**src/rtl/dtw_scheduler.sv**
```systemverilog
// DTW matrix scheduler: streams row-major local distances through one DTW cell evaluator.
// Optional path-code output stream is compiled in with `define DTW_PATH_OUT_EN.
`ifndef DTW_WIDTH
`define DTW_WIDTH 16
`endif
`ifndef DISTANCE_WIDTH
`define DISTANCE_WIDTH 8
`endif

module dtw_scheduler #(
  parameter int unsigned COLS  = 16,
  parameter int unsigned ROW_W = 16
) (
  input  logic                       clk,
  input  logic                       rst,
  input  logic                       start,
  input  logic                       dist_valid,
  output logic                       dist_ready,
  input  logic [`DISTANCE_WIDTH-1:0] distance,
  input  logic                       last_row,
  output logic                       busy,
  output logic                       done,
  output logic [`DTW_WIDTH-1:0]      result,
  output logic [ROW_W-1:0]           row_count,
  output logic                       path_valid,
  output logic [1:0]                 path_num
);

  localparam int unsigned DW     = `DTW_WIDTH;
  localparam int unsigned DIST_W = `DISTANCE_WIDTH;
  localparam int unsigned COL_W  = (COLS > 1) ? $clog2(COLS) : 1;
  localparam logic [COL_W-1:0] LAST_COL = COL_W'(COLS - 1);
  localparam logic [DW-1:0]    ONES     = '1;
  localparam logic [ROW_W-1:0] ROW_MAX  = '1;

  typedef enum logic [1:0] {
    ST_IDLE = 2'b00,
    ST_RUN  = 2'b01,
    ST_DONE = 2'b10
  } state_e;

  state_e            state_q, state_d;
  logic [COL_W-1:0]  col_q, col_d;
  logic [ROW_W-1:0]  row_q, row_d;
  logic [DW-1:0]     diag_q, diag_d;
  logic [DW-1:0]     left_q, left_d;
  logic [DW-1:0]     result_q, result_d;
  logic              ready_q, ready_d;
  logic              busy_q, busy_d;
  logic              done_q, done_d;
  logic [DW-1:0]     row_buf_q [COLS];

  logic              accept_c;
  logic              first_row_c;
  logic              first_col_c;
  logic [DW-1:0]     pre_left_c;
  logic [DW-1:0]     pre_diag_c;
  logic [DW-1:0]     pre_up_c;
  logic [DW-1:0]     cell_c;
  logic [1:0]        cell_path_c;

  assign accept_c    = ready_q & dist_valid;
  assign first_row_c = (row_q == '0);
  assign first_col_c = (col_q == '0);

  // Predecessor selection; out-of-range neighbours read as all-ones, except the (0,0) diagonal.
  always_comb begin
    pre_left_c = first_col_c ? ONES : left_q;
    pre_up_c   = first_row_c ? ONES : row_buf_q[col_q];
    if (first_col_c) begin
      pre_diag_c = first_row_c ? '0 : ONES;
    end else begin
      pre_diag_c = first_row_c ? ONES : diag_q;
    end
  end

  DTWCalculator #(
    .DIST_W (DIST_W),
    .DTW_W  (DW)
  ) u_calc (
    .distance  (distance),
    .pre_DTW_0 (pre_left_c),
    .pre_DTW_1 (pre_diag_c),
    .pre_DTW_2 (pre_up_c),
    .DTW       (cell_c),
    .path      (cell_path_c)
  );

  // Next-state and datapath update.
  always_comb begin
    state_d  = state_q;
    col_d    = col_q;
    row_d    = row_q;
    diag_d   = diag_q;
    left_d   = left_q;
    result_d = result_q;
    done_d   = 1'b0;
    case (state_q)
      ST_IDLE: begin
        if (start) begin
          state_d  = ST_RUN;
          col_d    = '0;
          row_d    = '0;
          diag_d   = '0;
          left_d   = '0;
          result_d = '0;
        end
      end
      ST_RUN: begin
        if (accept_c) begin
          // Old entry j becomes the diagonal of cell j+1 once this cell overwrites it.
          diag_d = row_buf_q[col_q];
          left_d = cell_c;
          if (col_q == LAST_COL) begin
            col_d = '0;
            if (row_q != ROW_MAX) begin
              row_d = row_q + ROW_W'(1);
            end
            if (last_row) begin
              state_d  = ST_DONE;
              result_d = cell_c;
              done_d   = 1'b1;
            end
          end else begin
            col_d = col_q + COL_W'(1);
          end
        end
      end
      ST_DONE: state_d = ST_IDLE;
      default: state_d = ST_IDLE;
    endcase
    ready_d = (state_d == ST_RUN);
    busy_d  = (state_d == ST_RUN);
  end

  always_ff @(posedge clk) begin
    if (rst) begin
      state_q  <= ST_IDLE;
      col_q    <= '0;
      row_q    <= '0;
      diag_q   <= '0;
      left_q   <= '0;
      result_q <= '0;
      ready_q  <= 1'b0;
      busy_q   <= 1'b0;
      done_q   <= 1'b0;
    end else begin
      state_q  <= state_d;
      col_q    <= col_d;
      row_q    <= row_d;
      diag_q   <= diag_d;
      left_q   <= left_d;
      result_q <= result_d;
      ready_q  <= ready_d;
      busy_q   <= busy_d;
      done_q   <= done_d;
    end
  end

  // Previous-row buffer; contents before the first row completes are never read.
  always_ff @(posedge clk) begin
    if (accept_c) begin
      row_buf_q[col_q] <= cell_c;
    end
  end

  assign dist_ready = ready_q;
  assign busy       = busy_q;
  assign done       = done_q;
  assign result     = result_q;
  assign row_count  = row_q;

`ifdef DTW_PATH_OUT_EN
  logic       path_valid_q;
  logic [1:0] path_num_q;

  always_ff @(posedge clk) begin
    if (rst) begin
      path_valid_q <= 1'b0;
      path_num_q   <= 2'b00;
    end else begin
      path_valid_q <= accept_c;
      if (accept_c) begin
        path_num_q <= cell_path_c;
      end
    end
  end

  assign path_valid = path_valid_q;
  assign path_num   = path_num_q;
`else
  logic unused_path_c;
  assign unused_path_c = ^cell_path_c;
  assign path_valid    = 1'b0;
  assign path_num      = 2'b00;
`endif

endmodule

// One DTW cell: D = d + min(left, diag, up), saturating; ties favour diagonal, then left.
module DTWCalculator #(
  parameter int unsigned DIST_W = 8,
  parameter int unsigned DTW_W  = 16
) (
  input  logic [DIST_W-1:0] distance,
  input  logic [DTW_W-1:0]  pre_DTW_0,
  input  logic [DTW_W-1:0]  pre_DTW_1,
  input  logic [DTW_W-1:0]  pre_DTW_2,
  output logic [DTW_W-1:0]  DTW,
  output logic [1:0]        path
);

  logic [DTW_W-1:0] min_c;
  logic [DTW_W-1:0] dist_ext_c;
  logic [DTW_W-1:0] sum_c;

  always_comb begin
    min_c = pre_DTW_1;
    path  = 2'b01;
    if (pre_DTW_0 < min_c) begin
      min_c = pre_DTW_0;
      path  = 2'b00;
    end
    if (pre_DTW_2 < min_c) begin
      min_c = pre_DTW_2;
      path  = 2'b10;
    end
    dist_ext_c = DTW_W'(distance);
    sum_c      = dist_ext_c + min_c;
    DTW        = (sum_c < dist_ext_c) ? '1 : sum_c;
  end

endmodule

```
**config.mk**
```make
export PLATFORM = ihp-sg13g2
export DESIGN_NAME = dtw_scheduler
export DESIGN_NICKNAME = d
export VERILOG_FILES = /design/src/rtl/dtw_scheduler.sv
export SDC_FILE = /design/constraint.sdc
export NUM_CORES = 1
export LEC_CHECK = 0
export ABC_AREA = 1
export BUFFER_PORTS_ARGS = -buffer_cell sg13g2_buf_2
export CORE_AREA = 25 25 389 392
export CTS_CLUSTER_SIZE = 6
export DETAILED_ROUTE_END_ITERATION = 8
export DIE_AREA = 0 0 414 417
export HOLD_SLACK_MARGIN = 0.1
export SYNTH_ARGS = -nofsm -noshare
export SYNTH_HDL_FRONTEND = slang
export SYNTH_SLANG_ARGS = --single-unit
```
**constraint.sdc**
```tcl
create_clock -name clk -period 10.1 [get_ports clk]
set_input_delay 2.02 -clock clk [delete_from_list [all_inputs] [get_ports clk]]
set_output_delay 2.02 -clock clk [all_outputs]
set_load 0.01 [all_outputs]
```
After elaboration in Yosys (flattened, before gate mapping)
Memory sizes are Yosys's and may differ from the RTL's. A register that Yosys moved wholly into a read port is not among the register bits. Index checks and enable logic that the tools add are counted.

Bits in read-only memories: 0. Input port bits: 13. Memory bits (writable): 256. Output and inout bits: 38. Memories: 1. Flip-flop bits (word level): 72. Latch bits: 0. Logic and storage cells: 71.

Shift-type cells: 0. Eq/ne operators: 9. Reduce and logical (&&, ||, !) cells: 8. Muxes and demuxes: 35. Bitwise logic cells: 4. Order comparisons: 3. Div/mod/pow operators: 0. Multiply operators: 0. Add/subtract/negate cells: 3.

Memory list: row_buf_q (words 16, bits a word 16, rd ports 1, clocked after Yosys merged registers in 1, wr ports 1, RTL line 51) `logic [DW-1:0] row_buf_q [COLS];`.

Operators by type and width (count): two-way mux 16 bit (17); one-hot mux 16 bit (2 select lines) (4); < comparator 16 bit (2); two-way mux 4 bit (5); adder 16 x 1 -> 16 bit (second input constant) (1); adder 8 x 16 -> 16 bit (1); logical NOT 16 bit (1); < comparator 16 x 8 -> 1 bit (1); != test 16 bit (second input constant) (1); != test 2 bit (second input constant) (5); AND reduction 5 bit (2); two-way mux 2 bit (4); one-hot mux 4 bit (2 select lines) (1); adder 4 x 1 -> 4 bit (second input constant) (1); == test 2 x 1 -> 1 bit (second input constant) (2); == test 4 bit (second input constant) (1); logical NOT 4 bit (1); one-hot mux 2 bit (2 select lines) (1); OR reduction 4 bit (1); two-way mux 1 bit (3); NOT 1 bit (3); AND reduction 3 bit (1); logical NOT 2 bit (1); nonzero test 2 bit (1); AND 1 bit (1).

Longest topological paths before layout
Gate-level depths: netlist (run 1).

Depth after elaboration: 14. Gate-level depth with buffers: 62. Gate-level depth less buffers: 56.

Cells and area by module
A second synthesis (run 1) with hierarchy kept.

Cells, all modules: 2182. Area total of the unflattened synthesis: 31404.6 um2.

Modules (own cells, without submodules): dtw_scheduler (instances 1, area each 28832.1 um2, cells an instance 1880); DTWCalculator (instances 1, area each 2572.5 um2, cells an instance 302).

Worst setup path before layout (run 1)
No wires, ideal clock.

Path kind: register to register. Start point: register row_q[13], in the netlist row_count[13]. End point: memory row_buf_q[0][3] in the netlist's numbering. Cell stages (with the launch flop): 55. Data arrival time: 3.691 ns. Path slack: 6.291 ns. Clock period less this slack: 3.809 ns. Data required time: 9.982 ns. Cell sequence: dfrbpq_1 nor2_2 nand2_1 nor2_2 nand2_2 buf_8 nand2_2 inv_4 buf_8 a21oi_1 nand2_1 nand2_2 nand2_2 nand2_2 nand2_2 nand2_2 nand2_2 nand2_2 (+19 left out) o21ai_1 nand2_2 nand2_2 nand2_2 nand2_2 nand2_2 nand3_1 nand3_1 nand2_2 nand3_1 nor2b_2 nand3_1 buf_4 buf_16 nand2_2 buf_8 buf_8 mux2_1.

Cells in the longest elaborated chain, start to end: 10. Elaborated cells between the ends (all ways): 12. Classes of those cells: add/sub (1); order compare (3); mux (7); reduce/logical (1).

Ends and longest elaborated chain: start, declared (RTL line 44) `logic [ROW_W-1:0] row_q, row_d;`; start signal, assigned (RTL line 150) `row_q <= row_d;`; logical NOT 16 bit * (RTL line 63) `assign first_row_c = (row_q == '0);`; two-way mux 16 bit (on tied branches) (RTL line 73, 71); two-way mux 16 bit (RTL line 70) `if (first_col_c) begin`; < comparator 16 bit (RTL line 220) `if (pre_DTW_0 < min_c) begin`; two-way mux 16 bit (RTL line 220); < comparator 16 bit (RTL line 224) `if (pre_DTW_2 < min_c) begin`; two-way mux 16 bit * (RTL line 224); adder 8 x 16 -> 16 bit * (RTL line 229) `sum_c = dist_ext_c + min_c;`; < comparator 16 x 8 -> 1 bit (RTL line 230) `DTW = (sum_c < dist_ext_c) ? '1 : sum_c;`; two-way mux 16 bit * (RTL line 230); end, declared (RTL line 51).

Every way passes the cells marked *; elsewhere a longest branch is shown, timed or not.

Worst setup path after layout (run 1)
Start point: register row_q[13], in the netlist row_count[13]. End point: memory row_buf_q[4][10] in the netlist's numbering.

Same word-level chain as after synthesis.

==> impl_metrics.ini, run 1 <==
[timing]
setup_ws_ns = 4.28
drv_fanout = 0
fin_tns_setup_ns = 0
tightest_slew_ns = 0.554
setup_viol = 0
finClkSkew_ns = 0.0134
fmax_mhz = 172
final_min_period_over_clock_period_pct = 57.7
max_slew_margin_pct = 77.9
hold_viol = 0
layout_min_cycle_time_ns = 5.82
slew_viol_final = 0
rsz0062_at_grt = no

[yosys]
syn_inst = 2108
ys_seq_elements = 331
synth_top_area_share_pct = 49.4
avgSynthCellArea_um2 = 15.6
synth_seq_area_share_pct = 49.4
synthTopCellsByArea = dfrbpq_1 (49%), nand2_1 (8.1%), mux2_1 (7.0%)
synth_common_cells = nand2_1 (367), dfrbpq_1 (331), nand3_1 (199), a21oi_1 (195), o21ai_1 (190)
yosysMostFrequentCell = nand2_1
synth_warnings = 1
ys_types = 36
synthesis.area_um2 = 32800
synth.largest_area_cell = dfrbpq_1
ys.flop_type = dfrbpq_1

[cells_and_area]
layout.nets = 2592
fillers = 8811
area_growth_pct = 15.8
fin_util_pct = 28.8
final_cells = 2579
multi_input_area_um2 = 13400
drive_gt1_share_pct = 8.26
antenna_cells = 0
regArea_um2 = 16200

[global_route]
grt_pass1_wl_um = 103000
grt-ovfl-total = 0
grtUsageTotal_pct = 5.07
grt_max_degree = 9
antenna_found_initial = 0
grt_pass1_vias = 14900

[placed_design]
dp_hpwl_um = 52100
gp_congestion = 0.470
dpl.cell_count = 2512
port_buffers = 47
dp_slack_ns = 4.37

[hold_path]
min_path_type = reg2reg
whs_endpoint = row_buf_q[6][3]$_DFFE_PP_
whs_path_depth = 2
worstHoldStart = row_buf_q[6][3]$_DFFE_PP_

[critical_path]
rr_worst_depth = 51
path_class = reg2reg
worst_r2r_endpoint = row_buf_q[4][10]$_DFFE_PP_
reg2reg_setup_slack_ns = 4.28
cpMostUsedCell = nand2_2
worstReg2RegStart = row_count[13]$_SDFFE_PP0P_
cp_max_fo = 8
endpoint_kind = flip-flop
crit_required_ns = 10.25
worst_path_max_delay_cell = nand3_1
start_kind = flip-flop
critPathArrivalTime_ns = 5.97
max_stage_delay_ns = 0.30

[power_and_ir_drop]
irDropWorstVdd_v = 0.00865
power_uw = 4430
leakagePower_uw = 6.04
powerDensity_nw_per_um2 = 117

[routing]
viasPerCell = 5.66
routed_wl_um = 68200
dr.pass1.iters = 4
drtAntennaViolNets = 0
via_count = 14600
wl_per_cell_um = 26.4
drc = 0
drt_iter0_markers = 877

[die]
die_h_um = 417
die_x_um = 414
taps = 0
rows = 96
fp.dieArea_um2 = 173000
num_io_pins = 51
coreArea_um2 = 132000
start_util_pct = 24.9

[clock_network]
ctsResizeCount = 0
cts_tree = built
clockRootBuffer = buf_16
htreeDepth = 3
post-cts-setup-buffers = 0
numCtsBuffers = 65
clk_pin_slew_ns = 0.02
clock_latency_ns = 0.29
hold_buffers = 0
clock-sinks = 331
ctsLongestPathBuffers = 3

[outcome]
status = finished, final reports clean

[job]
cap_viol_max_count = 0
[kinds of logic after synthesis]
logic type,count (synthesis),synth area share [%]
other,2,0.0442
XOR/XNOR,12,0.531
AND/OR/NAND/NOR,848,21.2
AO/OA/AOI/OAI,422,12.1
buffers and inverters,366,9.64
flip-flops,331,49.4
multiplexers,127,7.02
[critical path, delay by kind of cell, from the launching register on]
| family | cells | cell delay [ns] |
|---|---|---|
| AND/OR/NAND/NOR | 33 | 2.87 |
| buffers and inverters | 12 | 2.01 |
| AO/OA/AOI/OAI | 5 | 0.39 |
| flip-flops | 1 | 0.22 |
| XOR/XNOR | 1 | 0.20 |
[state kept, by name, summed over array words and instances (netlist names), named ones only]
signal	cells
col_q	4
diag_q	16
done	1
left_q	16
result	16
row_buf_q	256
row_count	16
state_q	2
[layer usage]
layer,vias to the layer above,wire length [µm],GRT usage [%],share of wire (%)
Metal1,7756,-,-,-
Metal2,6583,34900,11.9,51
Metal3,257,31500,8.60,46
Metal4,0,1820,0.0829,2.7
Metal5,-,0,0,0
[cells in the final DEF (no fill, tap or decap), types with 3 or more instances in the layout]
cell type / n
a22oi_1: 12
dfrbpq_1: 331
inv_1: 184
nor2b_1: 8
tielo: 3
nand2_2: 56
nand4_1: 6
buf_2: 47
xnor2_1: 8
inv_2: 5
nand3_1: 199
o21ai_1: 190
nand2b_1: 30
a21oi_1: 195
tiehi: 331
buf_16: 65
mux2_1: 127
nor3_1: 20
nand2_1: 367
a21o_1: 5
xor2_1: 4
nor2_1: 139
a21oi_2: 18
inv_4: 4
nor2_2: 13
buf_1: 199
[worst max-delay path by stage]
stage | start | to | cells after the start
after floorplan | row_count[13]$_SDFFE_PP0P_ | row_buf_q[0][3]$_DFFE_PP_ | 54
after global placement | row_count[13]$_SDFFE_PP0P_ | row_buf_q[3][10]$_DFFE_PP_ | 51
after detailed placement | row_count[11]$_SDFFE_PP0P_ | row_buf_q[4][10]$_DFFE_PP_ | 51
after CTS | row_count[11]$_SDFFE_PP0P_ | row_buf_q[4][10]$_DFFE_PP_ | 51
after global routing | row_count[11]$_SDFFE_PP0P_ | row_buf_q[3][10]$_DFFE_PP_ | 49
final | row_count[13]$_SDFFE_PP0P_ | row_buf_q[4][10]$_DFFE_PP_ | 51
[cell type report]
type | instances | area share [%]
flip-flops and latches | 331 | 42.7
multi-input cells | 1409 | 35.3
clock buffers | 65 | 7.76
tie cells | 334 | 6.38
repair buffers | 246 | 4.93
inverters | 192 | 2.85
clock inverters | 2 | 0.0430
[report_power, final]
| group | switching (µW) | total, µW | internal, µW |
|---|---|---|---|
| Clock | 438 | 1380 | 934 |
| Sequential | 24.5 | 1850 | 1830 |
| Combinational | 886 | 1190 | 307 |
[through the flow]
| stage | hold WS, ns | area, µm² |
|---|---|---|
| floorplan | 0.279 | 35200 |
| global placement | 0.291 | 35000 |
| detailed placement | 0.294 | 35000 |
| CTS | 0.302 | 38000 |
| global route | 0.312 | 38000 |
| finish | 0.298 | 38000 |
Power figures use the tool's default switching activity.
==> run 2, diff against run 1 <==
==> constraint.sdc (replaced) <==
create_clock -name clk -period 5 [get_ports clk]
set_input_delay 1 -clock clk [delete_from_list [all_inputs] [get_ports clk]]
set_output_delay 1 -clock clk [all_outputs]
set_load 0.01 [all_outputs]
==> impl_metrics.ini, run 2 (synthesis gave the netlist of run 1 again) <==
[routing]
wl_metal2_um = 35800
wl_metal3_um = 31100
drt_iter0_markers = 698
wl_metal4_um = 2110
routed_wl_um = 69000
dr.pass1.iters = 4
via_count = 14900
drtAntennaViolNets = 0
viasPerCell = 5.68
wl_per_cell_um = 26.3
drc = 0

[power_and_ir_drop]
clock_power_share_pct = 29.9
powerDensity_nw_per_um2 = 241
p_switching_uw = 2810
irDropWorstVdd_v = 0.0246
seqPwrFrac_pct = 40.4
swShare_pct = 30.3
p_int_uw = 6470
combPwrFrac_pct = 29.7
leakagePower_uw = 6.01

[clock_network]
cts_tree = built
clock_latency_ns = 0.28
clock-sinks = 331
ctsLongestPathBuffers = 3
htreeDepth = 3
clockRootBuffer = buf_16
numCtsBuffers = 65
clk_pin_slew_ns = 0.02

[job]
cap_viol_max_count = 0

[die]
num_io_pins = 51
die_h_um = 417
die_x_um = 414
coreArea_um2 = 132000
taps = 0
start_util_pct = 24.9
fp.dieArea_um2 = 173000
rows = 96

[timing]
hold_viol = 0
slew_viol_final = 0
setup_ws_ns = 0.384
drv_fanout = 0
tightest_slew_ns = 0.678
fmax_mhz = 217
setup_viol = 0
final_min_period_over_clock_period_pct = 92.3
finClkSkew_ns = 0.00780
layout_min_cycle_time_ns = 4.62
max_slew_margin_pct = 73.0

[critical_path]
cp_max_fo = 8
max_stage_delay_ns = 0.20
worstReg2RegStart = col_q[1]$_SDFFE_PP0P_
rr_worst_depth = 48
reg2reg_setup_slack_ns = 0.38
worst_r2r_endpoint = row_buf_q[7][5]$_DFFE_PP_
critPathArrivalTime_ns = 4.78
startpoint = col_q[1]$_SDFFE_PP0P_
path_class = reg2reg
endpoint_kind = flip-flop
worst_path_max_delay_cell = dfrbpq_1
cp-endpoint = row_buf_q[7][5]$_DFFE_PP_
start_kind = flip-flop
crit_required_ns = 5.16
cpMostUsedCell = nand2_2

[placed_design]
gp_congestion = 0.469
port_buffers = 47
dp_hpwl_um = 52300
placedInstanceArea_um2 = 35100
dp_slack_ns = 0.0288

[cells_and_area]
largest-register = row_buf_q
area_growth_pct = 17.3
largest_reg_flops = 256
fin_util_pct = 29.2
final_cell_mix = nand2_1 (363), tiehi (331), dfrbpq_1 (327)
antenna_cells = 0
final_area_um2 = 38500
drive_gt1_share_pct = 9.88
layout_commonest_cell = nand2_1
layout.nets = 2635
fillers = 8833

[global_route]
grtUsageTotal_pct = 5.13
grt_pass1_vias = 15000
grt_max_degree = 9
antenna_found_initial = 0
grt-ovfl-total = 0
grt_pass1_wl_um = 105000

[hold_path]
min_path_type = reg2reg
worstHoldStart = row_buf_q[1][7]$_DFFE_PP_

[outcome]
status = finished, final reports clean
-- run 2: changes by cell type in the layout (fill, tap and decap cells not counted), sizes merged --
cell / previous run / this run
buf: 311 / 354
-- run 2: per-layer routing --
metal	GRT usage, %	up-vias	share of wire, %
Metal1	-	7858	-
Metal2	12.2	6780	52
Metal3	8.57	248	45
Metal4	0.139	0	3.1
Metal5	0	-	0
-- run 2: what timing repair did --
action | 4_1_cts | 5_1_grt
endpoints found under the setup margin | 0 | 267
hold buffers | 0 | 0
setup buffers | 0 | 32
resized for setup | 0 | 39
-- run 2: how the worst min path moves through the flow --
stage	slack, ns	to	cells after the start
6_report	0.30	row_buf_q[1][7]$_DFFE_PP_	2
5_1_grt	0.31	row_buf_q[1][7]$_DFFE_PP_	2
4_1_cts	0.30	row_buf_q[1][7]$_DFFE_PP_	2
3_5_place_dp	0.29	row_buf_q[12][14]$_DFFE_PP_	2
3_3_place_gp	0.29	row_buf_q[8][15]$_DFFE_PP_	2
2_1_floorplan	0.28	row_buf_q[4][1]$_DFFE_PP_	2
-- run 2: cell type report --
cell class / count / area [µm²] / area share, %
clock buffer: 65 / 2950 / 7.66
clock inverter: 2 / 16.3 / 0.0424
inverter: 192 / 1080 / 2.81
multi-input combinational: 1409 / 13400 / 34.9
sequential: 331 / 16200 / 42.1
tie: 334 / 2420 / 6.30
timing repair buffer: 289 / 2350 / 6.11
-- run 2: power groups by stage --
stage	Sequential [µW]	Combinational [µW]	Clock (µW)
after floorplan	3760	2410	0
after global placement	3770	2470	0
after detailed placement	3770	2480	0
after CTS	3750	2490	2790
after global routing	3760	3070	2890
final	3750	2760	2780
-- run 2: through the flow --
stage               hold WS, ns  std cells  TNS, ns  total power, µW
floorplan                 0.279       2440        0             6170
CTS                       0.302       2592        0             9030
finish                    0.297       2622        0             9280
global route              0.312       2622   -0.130             9720
global placement          0.291       2525        0             6240
detailed placement        0.294       2525        0             6260
-- run 2: critical path, delay by kind of cell, from the launching register on --
family | cells | cell delay (ns)
AOI/OAI and AO/OA | 2 | 0.27
buffers and inverters | 10 | 1.03
DFF | 1 | 0.20
muxes | 1 | 0.11
and+or+nand+nor | 35 | 2.91
==> run 3, diff against run 2 <==
--- a/config.mk
+++ b/config.mk
@@ -7,11 +7,12 @@
 export LEC_CHECK = 0
 export ABC_AREA = 1
 export BUFFER_PORTS_ARGS = -buffer_cell sg13g2_buf_2
-export CORE_AREA = 25 25 389 392
+export CORE_AREA = 25 25 296 299
 export CTS_CLUSTER_SIZE = 6
 export DETAILED_ROUTE_END_ITERATION = 8
-export DIE_AREA = 0 0 414 417
+export DIE_AREA = 0 0 321 324
 export HOLD_SLACK_MARGIN = 0.1
+export PLACE_DENSITY = 0.65
 export SYNTH_ARGS = -nofsm -noshare
 export SYNTH_HDL_FRONTEND = slang
 export SYNTH_SLANG_ARGS = --single-unit
==> impl_metrics.ini, run 3 (synthesis gave the netlist of run 1 again) <==
[outcome]
status = finished, final reports clean

[clock_network]
ctsLongestPathBuffers = 3
numCtsBuffers = 65
htreeDepth = 3
cts_tree = built
clock_latency_ns = 0.35
clock-sinks = 331
hold_buffers = 0
clk_pin_slew_ns = 0.02
clockRootBuffer = buf_8

[timing]
drv_fanout = 0
final_min_period_over_clock_period_pct = 93.2
slew_viol_final = 0
fmax_mhz = 215
finClkSkew_ns = 0.0146
fin_tns_setup_ns = 0
hold_viol = 0
tightest_slew_ns = 0.939
setup_ws_ns = 0.338
setup_viol = 0
max_slew_margin_pct = 62.5
layout_min_cycle_time_ns = 4.66

[power_and_ir_drop]
seqPwrFrac_pct = 42.1
swShare_pct = 30.9
clock_power_share_pct = 29.3
p_switching_uw = 2750
irDropWorstVdd_v = 0.00839
combPwrFrac_pct = 28.5
power_uw = 8890
p_int_uw = 6140
leakagePower_uw = 2.40
powerDensity_nw_per_um2 = 234

[routing]
viasPerCell = 5.75
drc = 0
wl_per_cell_um = 26.3
dr.pass1.iters = 4
routed_wl_um = 68500
via_count = 15000
drtAntennaViolNets = 0
drt_iter0_markers = 708

[global_route]
grt_max_degree = 9
grt-ovfl-total = 0
grtUsageTotal_pct = 8.53
antenna_found_initial = 0
grt_pass1_wl_um = 105000
grt_pass1_vias = 15100

[critical_path]
critPathArrivalTime_ns = 4.87
cpMostUsedCell = nand2_2
crit_required_ns = 5.21
path_class = reg2reg
rr_worst_depth = 57
reg2reg_setup_slack_ns = 0.34
max_stage_delay_ns = 0.22
worstReg2RegStart = row_count[13]$_SDFFE_PP0P_
cp_max_fo = 8
worst_r2r_endpoint = result[9]$_SDFFE_PP0P_
endpoint_kind = flip-flop
start_kind = flip-flop
worst_path_max_delay_cell = dfrbpq_1

[die]
taps = 0
num_io_pins = 51
rows = 72
fp.dieArea_um2 = 104000
die_x_um = 321
coreArea_um2 = 73500
start_util_pct = 44.6
die_h_um = 324

[hold_path]
whs_endpoint = row_buf_q[1][1]$_DFFE_PP_
whs_path_depth = 2
min_path_type = reg2reg
worstHoldStart = row_buf_q[1][1]$_DFFE_PP_

[job]
cap_viol_max_count = 0

[placed_design]
dp_slack_ns = 0.152
port_buffers = 47
dp_hpwl_um = 52800
gp_congestion = 0.505

[cells_and_area]
drive_gt1_share_pct = 9.27
fin_util_pct = 51.7
antenna_cells = 0
layout.nets = 2614
largest_reg_flops = 256
area_growth_pct = 15.9
fillers = 4212
final_cell_mix = nand2_1 (364), dfrbpq_1 (331), tiehi (331)
largest-register = row_buf_q
layout_commonest_cell = nand2_1
[run 3: cell count changes in the layout (fill, tap and decap cells not counted), sizes merged]
cell / before / now
buf: 354 / 333
[run 3: how the worst max path moves through the flow]
stage                               startpoint                         end  cells after the start
finish              row_count[13]$_SDFFE_PP0P_      result[9]$_SDFFE_PP0P_                     57
global route        row_count[13]$_SDFFE_PP0P_      result[5]$_SDFFE_PP0P_                     57
CTS                      col_q[0]$_SDFFE_PP0P_  row_buf_q[10][4]$_DFFE_PP_                     51
detailed placement       col_q[0]$_SDFFE_PP0P_  row_buf_q[10][4]$_DFFE_PP_                     51
global placement         col_q[3]$_SDFFE_PP0P_  row_buf_q[10][4]$_DFFE_PP_                     52
floorplan           row_count[13]$_SDFFE_PP0P_   row_buf_q[0][3]$_DFFE_PP_                     54
[run 3: area by class of cell]
cell class                      count  area (µm²)  area share [%]
Inverter                          192        1080            2.85
Sequential cell                   331       16200            42.6
Tie cell                          334        2420            6.37
Clock inverter                      2        16.3          0.0429
Timing Repair Buffer              268        2100            5.53
Clock buffer                       65        2750            7.24
Multi-Input combinational cell   1409       13400            35.3
[run 3: layer usage]
| layer | vias to the layer above | global-route usage, % | routed length (µm) |
|---|---|---|---|
| Metal5 | - | 0 | 6 |
| Metal1 | 7828 | - | - |
| Metal3 | 267 | 14.6 | 31700 |
| Metal2 | 6867 | 19.8 | 35300 |
| Metal4 | 4 | 0.169 | 1620 |
[run 3: power by group through the flow]
stage               Sequential [µW]  Combinational (µW)  Clock, µW
detailed placement             3770                2430          0
global route                   3760                2790       2720
CTS                            3750                2440       2620
finish                         3750                2540       2610
floorplan                      3760                2410          0
global placement               3770                2400          0
[run 3: critical path, delay by kind of cell, from the launching register on]
family | cells | cell delay [ns]
simple gates | 49 | 3.20
xor+xnor | 1 | 0.20
buf+inv | 5 | 0.67
flops | 1 | 0.22
compound gates | 2 | 0.25
[run 3: per-stage QoR]
step,hold WS (ns),cell area [µm²],std cells
finish,0.300,38000,2601
floorplan,0.279,35200,2440
CTS,0.302,37800,2586
global route,0.313,38000,2601
global placement,0.291,35100,2519
detailed placement,0.294,35100,2519
[run 3: what timing repair did]
item / in CTS / in global routing
endpoints found under the setup margin: 0 / 285
setup buffers: 0 / 15
resized for setup: 0 / 20
